**config.mk**
```make
export PLATFORM = ihp-sg13g2
export DESIGN_NAME = median_window_ctrl
export DESIGN_NICKNAME = d
export VERILOG_FILES = /design/src/rtl/median_window_ctrl.sv
export SDC_FILE = /design/constraint.sdc
export NUM_CORES = 1
export LEC_CHECK = 0
export BUFFER_PORTS_ARGS = -buffer_cell sg13g2_buf_4
export CAP_MARGIN = 30
export CELL_PAD_IN_SITES_DETAIL_PLACEMENT = 0
export CELL_PAD_IN_SITES_GLOBAL_PLACEMENT = 1
export CORE_UTILIZATION = 48
export DETAILED_ROUTE_END_ITERATION = 8
export GPL_ROUTABILITY_DRIVEN = 0
export PLACE_DENSITY_LB_ADDON = 0.1
export SLEW_MARGIN = 30
export SYNTH_ARGS = -nofsm -noshare
export SYNTH_HDL_FRONTEND = slang
export SYNTH_SLANG_ARGS = --single-unit
```
**constraint.sdc**
```tcl
create_clock -name clk -period 3.2 [get_ports clk]
set_input_delay 0.64 -clock clk [delete_from_list [all_inputs] [get_ports clk]]
set_output_delay 0.64 -clock clk [all_outputs]
set_load 0.005 [all_outputs]
```
**src/rtl/median_window_ctrl.sv**
```systemverilog
// median_window_ctrl: line buffers, 3x3 window and output register for the median core.
// Optional macro BORDER_PASS_EN: emit border pixels raw so the whole frame is output.
module median_window_ctrl #(
    parameter int IMG_W = 64,
    parameter int IMG_H = 64
) (
    input  logic       clk,
    input  logic       rst_n,
    input  logic       start,
    input  logic [1:0] mode,
    input  logic [7:0] pix_in,
    input  logic       pix_valid,
    output logic       pix_ready,
    output logic [7:0] w0,
    output logic [7:0] w1,
    output logic [7:0] w2,
    output logic [7:0] w3,
    output logic [7:0] w4,
    output logic [7:0] w5,
    output logic [7:0] w6,
    output logic [7:0] w7,
    output logic [7:0] w8,
    output logic [1:0] sel,
    input  logic [7:0] core_y,
    output logic [7:0] out_pix,
    output logic       out_valid,
    input  logic       out_ready,
    output logic       busy,
    output logic       done
);
    localparam int CW = $clog2(IMG_W);
    localparam int RW = $clog2(IMG_H + 2);

`ifdef BORDER_PASS_EN
    typedef enum logic [1:0] {S_IDLE, S_RUN, S_DRAIN, S_FLUSH} state_e;
`else
    typedef enum logic [1:0] {S_IDLE, S_RUN, S_DRAIN} state_e;
`endif

    state_e        state_q, state_d;
    logic [1:0]    sel_q, sel_d;
    logic [CW-1:0] col_q, col_d;
    logic [RW-1:0] row_q, row_d;
    logic [7:0]    win_q [9];
    logic [7:0]    win_d [9];
    logic [7:0]    lb0_q [IMG_W];
    logic [7:0]    lb1_q [IMG_W];
    logic          load_q, load_d;
    logic [7:0]    out_pix_q, out_pix_d;
    logic          out_valid_q, out_valid_d;
    logic          busy_q, busy_d;
    logic          done_q, done_d;
    logic          slot_free, accept, shift, emit, use_raw;
    logic          col_last, row_last;
`ifdef BORDER_PASS_EN
    logic          raw_q, raw_d;
    logic [CW-1:0] ocol_q, ocol_d;
    logic [RW-1:0] orow_q, orow_d;
    logic          phantom;
`endif

    always_comb begin
        slot_free = !out_valid_q || out_ready;
        accept    = (state_q == S_RUN) && slot_free && pix_valid;
        col_last  = col_q == CW'(IMG_W - 1);
        row_last  = row_q == RW'(IMG_H - 1);
`ifdef BORDER_PASS_EN
        // FLUSH keeps the window moving with no pixel so the last row drains out
        phantom = (state_q == S_FLUSH) && slot_free;
        shift   = accept || phantom;
        emit    = phantom || (accept && (row_q >= RW'(2) ||
                  (row_q == RW'(1) && col_q != '0)));
        use_raw = raw_q;
`else
        shift   = accept;
        emit    = accept && row_q >= RW'(2) && col_q >= CW'(2);
        use_raw = 1'b0;
`endif

        state_d     = state_q;
        sel_d       = sel_q;
        col_d       = col_q;
        row_d       = row_q;
        win_d       = win_q;
        load_d      = load_q;
        out_pix_d   = out_pix_q;
        out_valid_d = out_valid_q;
        busy_d      = busy_q;
        done_d      = 1'b0;
`ifdef BORDER_PASS_EN
        raw_d  = raw_q;
        ocol_d = ocol_q;
        orow_d = orow_q;
`endif

        // The window completed on the previous accept is evaluated by the core now
        if (load_q && slot_free) begin
            out_pix_d   = use_raw ? win_q[4] : core_y;
            out_valid_d = 1'b1;
            load_d      = 1'b0;
        end else if (out_valid_q && out_ready) begin
            out_valid_d = 1'b0;
        end

        if (shift) begin
            win_d[0] = win_q[1];
            win_d[1] = win_q[2];
            win_d[2] = lb0_q[col_q];
            win_d[3] = win_q[4];
            win_d[4] = win_q[5];
            win_d[5] = lb1_q[col_q];
            win_d[6] = win_q[7];
            win_d[7] = win_q[8];
            win_d[8] = pix_in;
            col_d    = col_last ? '0 : col_q + 1'b1;
            if (col_last) begin
                row_d = row_q + 1'b1;
            end
        end

        if (emit) begin
            load_d = 1'b1;
`ifdef BORDER_PASS_EN
            raw_d  = orow_q == '0 || orow_q == RW'(IMG_H - 1) ||
                     ocol_q == '0 || ocol_q == CW'(IMG_W - 1);
            ocol_d = (ocol_q == CW'(IMG_W - 1)) ? '0 : ocol_q + 1'b1;
            if (ocol_q == CW'(IMG_W - 1)) begin
                orow_d = orow_q + 1'b1;
            end
`endif
        end

        unique case (state_q)
            S_IDLE: begin
                if (start) begin
                    sel_d   = mode;
                    row_d   = '0;
                    col_d   = '0;
                    load_d  = 1'b0;
                    busy_d  = 1'b1;
                    state_d = S_RUN;
`ifdef BORDER_PASS_EN
                    orow_d = '0;
                    ocol_d = '0;
`endif
                end
            end
            S_RUN: begin
                if (accept && row_last && col_last) begin
`ifdef BORDER_PASS_EN
                    state_d = S_FLUSH;
`else
                    state_d = S_DRAIN;
`endif
                end
            end
`ifdef BORDER_PASS_EN
            S_FLUSH: begin
                if (phantom && orow_q == RW'(IMG_H - 1) &&
                    ocol_q == CW'(IMG_W - 1)) begin
                    state_d = S_DRAIN;
                end
            end
`endif
            S_DRAIN: begin
                if (!load_q && out_valid_q && out_ready) begin
                    done_d  = 1'b1;
                    busy_d  = 1'b0;
                    state_d = S_IDLE;
                end
            end
            default: state_d = S_IDLE;
        endcase
    end

    always_ff @(posedge clk or negedge rst_n) begin
        if (!rst_n) begin
            state_q     <= S_IDLE;
            sel_q       <= '0;
            col_q       <= '0;
            row_q       <= '0;
            load_q      <= 1'b0;
            out_pix_q   <= '0;
            out_valid_q <= 1'b0;
            busy_q      <= 1'b0;
            done_q      <= 1'b0;
            for (int i = 0; i < 9; i++) begin
                win_q[i] <= '0;
            end
`ifdef BORDER_PASS_EN
            raw_q  <= 1'b0;
            ocol_q <= '0;
            orow_q <= '0;
`endif
        end else begin
            state_q     <= state_d;
            sel_q       <= sel_d;
            col_q       <= col_d;
            row_q       <= row_d;
            load_q      <= load_d;
            out_pix_q   <= out_pix_d;
            out_valid_q <= out_valid_d;
            busy_q      <= busy_d;
            done_q      <= done_d;
            win_q       <= win_d;
`ifdef BORDER_PASS_EN
            raw_q  <= raw_d;
            ocol_q <= ocol_d;
            orow_q <= orow_d;
`endif
        end
    end

    always_ff @(posedge clk) begin
        if (accept) begin
            lb0_q[col_q] <= lb1_q[col_q];
            lb1_q[col_q] <= pix_in;
        end
    end

    assign pix_ready = (state_q == S_RUN) && slot_free;
    assign sel       = sel_q;
    assign out_pix   = out_pix_q;
    assign out_valid = out_valid_q;
    assign busy      = busy_q;
    assign done      = done_q;
    assign w0        = win_q[0];
    assign w1        = win_q[1];
    assign w2        = win_q[2];
    assign w3        = win_q[3];
    assign w4        = win_q[4];
    assign w5        = win_q[5];
    assign w6        = win_q[6];
    assign w7        = win_q[7];
    assign w8        = win_q[8];

endmodule

```
* After elaboration in Yosys (flattened, before gate mapping)
Memory sizes are Yosys's and may differ from the RTL's. A register that Yosys moved wholly into a read port is not among the register bits. Index checks and enable logic that the tools add are counted.
Storage, ports and cells: register bits 93, memory bits (writable) 1024, bits of input ports 23, output and inout bits 86, logic and storage cells 75, memories kept 2
Cells by class: add/subtract/negate cells 2, order comparisons 2, eq/ne operators 7, muxes and demuxes 25, reduce and logical (&&, ||, !) cells 20
Memory list:
- lb0_q | words 64, width 8, rd ports 1, clocked after Yosys merged registers in 1, write ports 1, RTL line 46 | logic [7:0] lb0_q [IMG_W];
- lb1_q | words 64, width 8, rd ports 1, clocked after Yosys merged registers in 0, write ports 1, RTL line 47 | logic [7:0] lb1_q [IMG_W];
Operators with widths (number):
- $mux 7 | 4
- $mux 6 | 4
- $mux 1 | 12
- $logic_and 1x1->1 | 10
- $add 7x1->7 const B | 1
- $eq 7x6->1 const B | 1
- $ge 7x2->1 const B | 1
- $add 6x1->6 const B | 1
- $eq 6x6->1 const B | 1
- $ge 6x2->1 const B | 1
- $mux 2 | 3
- $pmux 2 s3 | 1
- $reduce_and 3->1 | 2
- $ne 2x2->1 const B | 2
- $reduce_bool 2->1 | 2
- $logic_not 1->1 | 3
- $eq 2x1->1 const B | 1
- $eq 2x2->1 const B | 1
- $logic_not 2->1 | 1
- $ne 2x1->1 const B | 1
- $pmux 1 s2 | 1
- $reduce_and 2->1 | 1
- $logic_or 1x1->1 | 1

* Logic depth before layout (Yosys ltp)
depth after elaboration 9, depth in mapped cells 12, mapped depth without buffers 6

* Worst setup path before layout
OpenSTA, ideal clock, no wires.
path type input -> register, from in out_ready, to mem lb1_q[3][0], setup time 122 ps, data arrival time 1570 ps, required time 3078 ps, slack 1507 ps, stages 9, cell sequence nand2b_1 -> and4_1 -> buf_8 -> nand2_1 -> buf_4 -> nor3_1 -> buf_2 -> buf_8 -> mux2_1
Between the ends: word-level cells in the longest chain between the ends 5
Ends and longest elaborated chain:
- from (decl) | RTL line 27 | input logic out_ready,
- $logic_or 1x1->1 | RTL line 63 | slot_free = !out_valid_q || out_ready;
- $logic_and 1x1->1 (2 in series) | RTL line 64 | accept = (state_q == S_RUN) && slot_free && pix_valid;
- $mux 1 | RTL line 215 | if (accept) begin
- $mux 1 (not written as such) | RTL line 217 | lb1_q[col_q] <= pix_in;
- to (decl) | RTL line 47
Every way passes these cells.

* Worst setup path after layout
from reg col_q[1], to mem lb0_q[52][5]
Between the ends: word-level cells in the longest chain between the ends 1
Ends and longest elaborated chain:
- from (decl) | RTL line 42 | logic [CW-1:0] col_q, col_d;
- from (signal assigned) | RTL line 198 | col_q <= col_d;
- $mem_v2 64x8
- to (decl) | RTL line 46
Several ways; a longest one is shown, not always the timed one.

==> impl_metrics.toml <==
[run_status]
status = "finished with violations"
violations = "max-fanout violations"

[finish]
layout-drive-gt1-share_pct = 9.180
seq_area_sq_mm = 0.05511
nFillCells = 10560
nNetsFinal = 5959
area_delta_synth_final_pct = 14.88
multi_input_comb_area_sq_mm = 0.03432
n_antenna_cell = 0

[timing]
fin_crit_sh_pct = 84.00
period_needed_ns = 2.688
rsz0062_at_grt = "false"
slew_violations = 0
timing.hold.ws_ns = 0.2801
hold_viol = 0
relSlewSlack_pct = 71.23
fmax_ghz = 0.3720
setup_viol = 0
worstMarginPinSlew_ns = 0.7214
finalSetupTns_ns = 0
drv_fanout = 1
skew_ns = 0.01546

[detailed_routing]
num_vias = 36990
drc_errors = 0
via_per_inst = 6.218
drtPass1Iterations = 5
routed_wl_um = 234800
dr.first_iter.drc_count = 1963
postRouteAntennaNets = 0
wl_metal4_um = 6489
wl_metal3_um = 111100
wl_metal2_um = 117100
wire_per_inst_um = 39.47

[die]
dieArea_sq_mm = 0.2396
start_util_pct = 48.55
rows = 119
ios = 109
die-width_um = 489.5
die_h_um = 489.5
taps = 0
core-area_sq_mm = 0.2043

[worst_setup_path]
criticalPathCategory = "reg2reg"
cpMostUsedCell = "buf_1"
end_kind = "flip-flop"
crit_chain = "buf_1 -> buf_2 -> buf_1 -> mux4_1 -> nand3_1 -> nand4_1 -> nor4_2 -> buf_8 -> buf_4 -> o21ai_1"
crit_path_max_fanout = 8
critPathArrivalTime_ns = 2.99
max_stage_delay_ns = 0.49
required_ns = 3.50
cpMaxStageDelayCell = "nor4_2"
start_kind = "flip-flop"

[global_route]
grt_pass1_vias = 38430
grt_pass1_wl_um = 329600
track_usage_pct = 12.44
grt_overflow_total = 0
grt_antenna_before_repair = 5
use_metal2_pct = 28.27
grt_busiest_layer = "Metal2"
use_metal3_pct = 21.65
grt_max_degree = 17
grtUsagemetal4_pct = 0.3588

[flow_run]
cap_viol_max_count = 0

[synth]
ys_seq_elements = 1125
post_synth.cell_area_avg_sq_um = 22.51
netlist_area_sq_mm = 0.09916
synthDistinctLibCells = 40
ys_seq_area_share_pct = 55.58
netlist_instances = 4406
ys.warnings.count = 1

[placed_design]
post-dp-hpwl_um = 180300
numPortBuffers = 108

[cts]
htreeDepth = 5
postCtsHoldBufs = 0
worstSkewPairLatency_ns = 0.42
cts-resized-gates = 0
clock-sinks = 1125
cts_tree = "built"
postCtsSetupBuffers = 0
cts_buffers = 190
cts_buffer_depth = 4
path_clk_slew_ns = 0.02
cts_root_buffer = "buf_16"

[power_and_ir_drop]
powerDensity_mw_per_mm2 = 449.5
power_leakage_nw = 6404
p_total_mw = 51.21
vdd_drop_max_uv = 14030

[worst_hold_path]
hp-class = "reg2reg"
Yosys cell counts (all sizes together):
cell type / number / area [sq um]
a21o: 34 / 431.8
a21oi: 240 / 2335
a221oi: 101 / 1466
a22oi: 158 / 1714
and2: 25 / 228.6
and3: 12 / 152.4
and4: 17 / 246.8
buf: 524 / 9587
dfrbpq: 1125 / 55110
inv: 25 / 137.9
mux2: 748 / 13570
mux4: 87 / 3315
nand2: 426 / 3110
nand2b: 61 / 553.4
nand3: 28 / 254.0
nand3b: 12 / 152.4
nand4: 7 / 76.20
nor2: 268 / 1970
nor2b: 27 / 255.8
nor3: 16 / 145.2
nor4: 10 / 130.6
o21ai: 429 / 3892
or2: 8 / 72.58
or3: 4 / 50.80
or4: 1 / 14.52
tiehi: 1 / 7.258
xnor2: 5 / 72.58
xor2: 7 / 101.6
kinds of logic after synthesis:
| group | after synthesis | share of synthesized area, % |
|---|---|---|
| buffers and inverters | 549 | 9.808 |
| XOR/XNOR | 12 | 0.1757 |
| multiplexers | 835 | 17.03 |
| flip-flops | 1125 | 55.58 |
| AO/OA/AOI/OAI | 962 | 9.922 |
| AND/OR/NAND/NOR | 922 | 7.477 |
| other | 1 | 0.007319 |
critical path, delay by kind of cell, from the launching register on:
| family | cells | cell delay (ns) |
|---|---|---|
| flip-flops | 1 | 0.23 |
| AO/OA/AOI/OAI | 1 | 0.07 |
| multiplexers | 1 | 0.29 |
| buffers and inverters | 5 | 1.12 |
| AND/OR/NAND/NOR | 3 | 0.83 |
where the power goes:
part           switching [mW]  internal (mW)  total, mW
clock network            4.58           9.25       13.8
registers                1.21           23.6       24.8
logic                    7.28           5.26       12.5
total                    13.1           38.1       51.2
layer usage:
metal / up-vias / part of all wire, %
Metal1: 18600 / -
Metal2: 17680 / 50
Metal3: 682 / 47
Metal4: 20 / 2.8
Metal5: - / 0.039
cells in the final DEF (no fill, tap or decap), drive strengths merged, types with 10 or more instances in the layout:
cell,n
a21o,34
a21oi,240
a221oi,101
a22oi,158
and2,25
and3,12
and4,17
buf,1043
dfrbpq,1125
inv,25
mux2,748
mux4,87
nand2,426
nand2b,61
nand3,28
nand3b,12
nor2,268
nor2b,27
nor3,16
nor4,10
o21ai,429
tiehi,1024
through the flow:
stage | instances | worst slack [ns] | cell area, sq um | utilization (%)
2_1_floorplan | 5429 | 1.508 | 106600 | -
3_3_place_gp | 5744 | 0.3925 | 104700 | 51.26
3_5_place_dp | 5744 | 0.4003 | 104700 | 51.26
4_1_cts | 5948 | 0.4670 | 113900 | 55.78
5_1_grt | 5948 | 0.3116 | 113900 | 55.78
6_report | 5948 | 0.5120 | 113900 | 55.78
layout make-up:
type | instances | share of cell area [%]
sequential | 1125 | 48.38
multi-input combinational | 2731 | 30.12
clock buffer | 204 | 8.103
timing repair buffer | 839 | 6.751
tie | 1024 | 6.523
inverter | 25 | 0.1210
path summary, 6_finish.rpt:
kind / slack [ns] / startpoint / end / cells after the start
setup reg to reg: 0.51 / col_q[1]$_DFF_PN0_ / lb0_q[52][5]$_DFFE_PP_ / 10
max in group asynchronous: 1.90 / rst_n / w5[1]$_DFFE_PN0P_ / 4
min in group asynchronous: 0.44 / rst_n / out_valid$_DFFE_PN0P_ / 1
hold reg to reg: 0.28 / lb0_q[25][5]$_DFFE_PP_ / lb0_q[25][5]$_DFFE_PP_ / 2
setup / recovery: 0.51 / col_q[1]$_DFF_PN0_ / lb0_q[52][5]$_DFFE_PP_ / 10
hold / removal: 0.28 / lb0_q[25][5]$_DFFE_PP_ / lb0_q[25][5]$_DFFE_PP_ / 2
registers in the layout (all words and copies together) (netlist names), 2 cells and up:
| register | flops |
|---|---|
| lb0_q | 512 |
| lb1_q | 512 |
| out_pix | 8 |
| w0 | 8 |
| w1 | 8 |
| w2 | 8 |
| w3 | 8 |
| w4 | 8 |
| w5 | 8 |
| w6 | 8 |
| w7 | 8 |
| w8 | 8 |
| row_q | 7 |
| col_q | 6 |
| sel | 2 |
| state_q | 2 |
(Power assumes the default switching activity.)
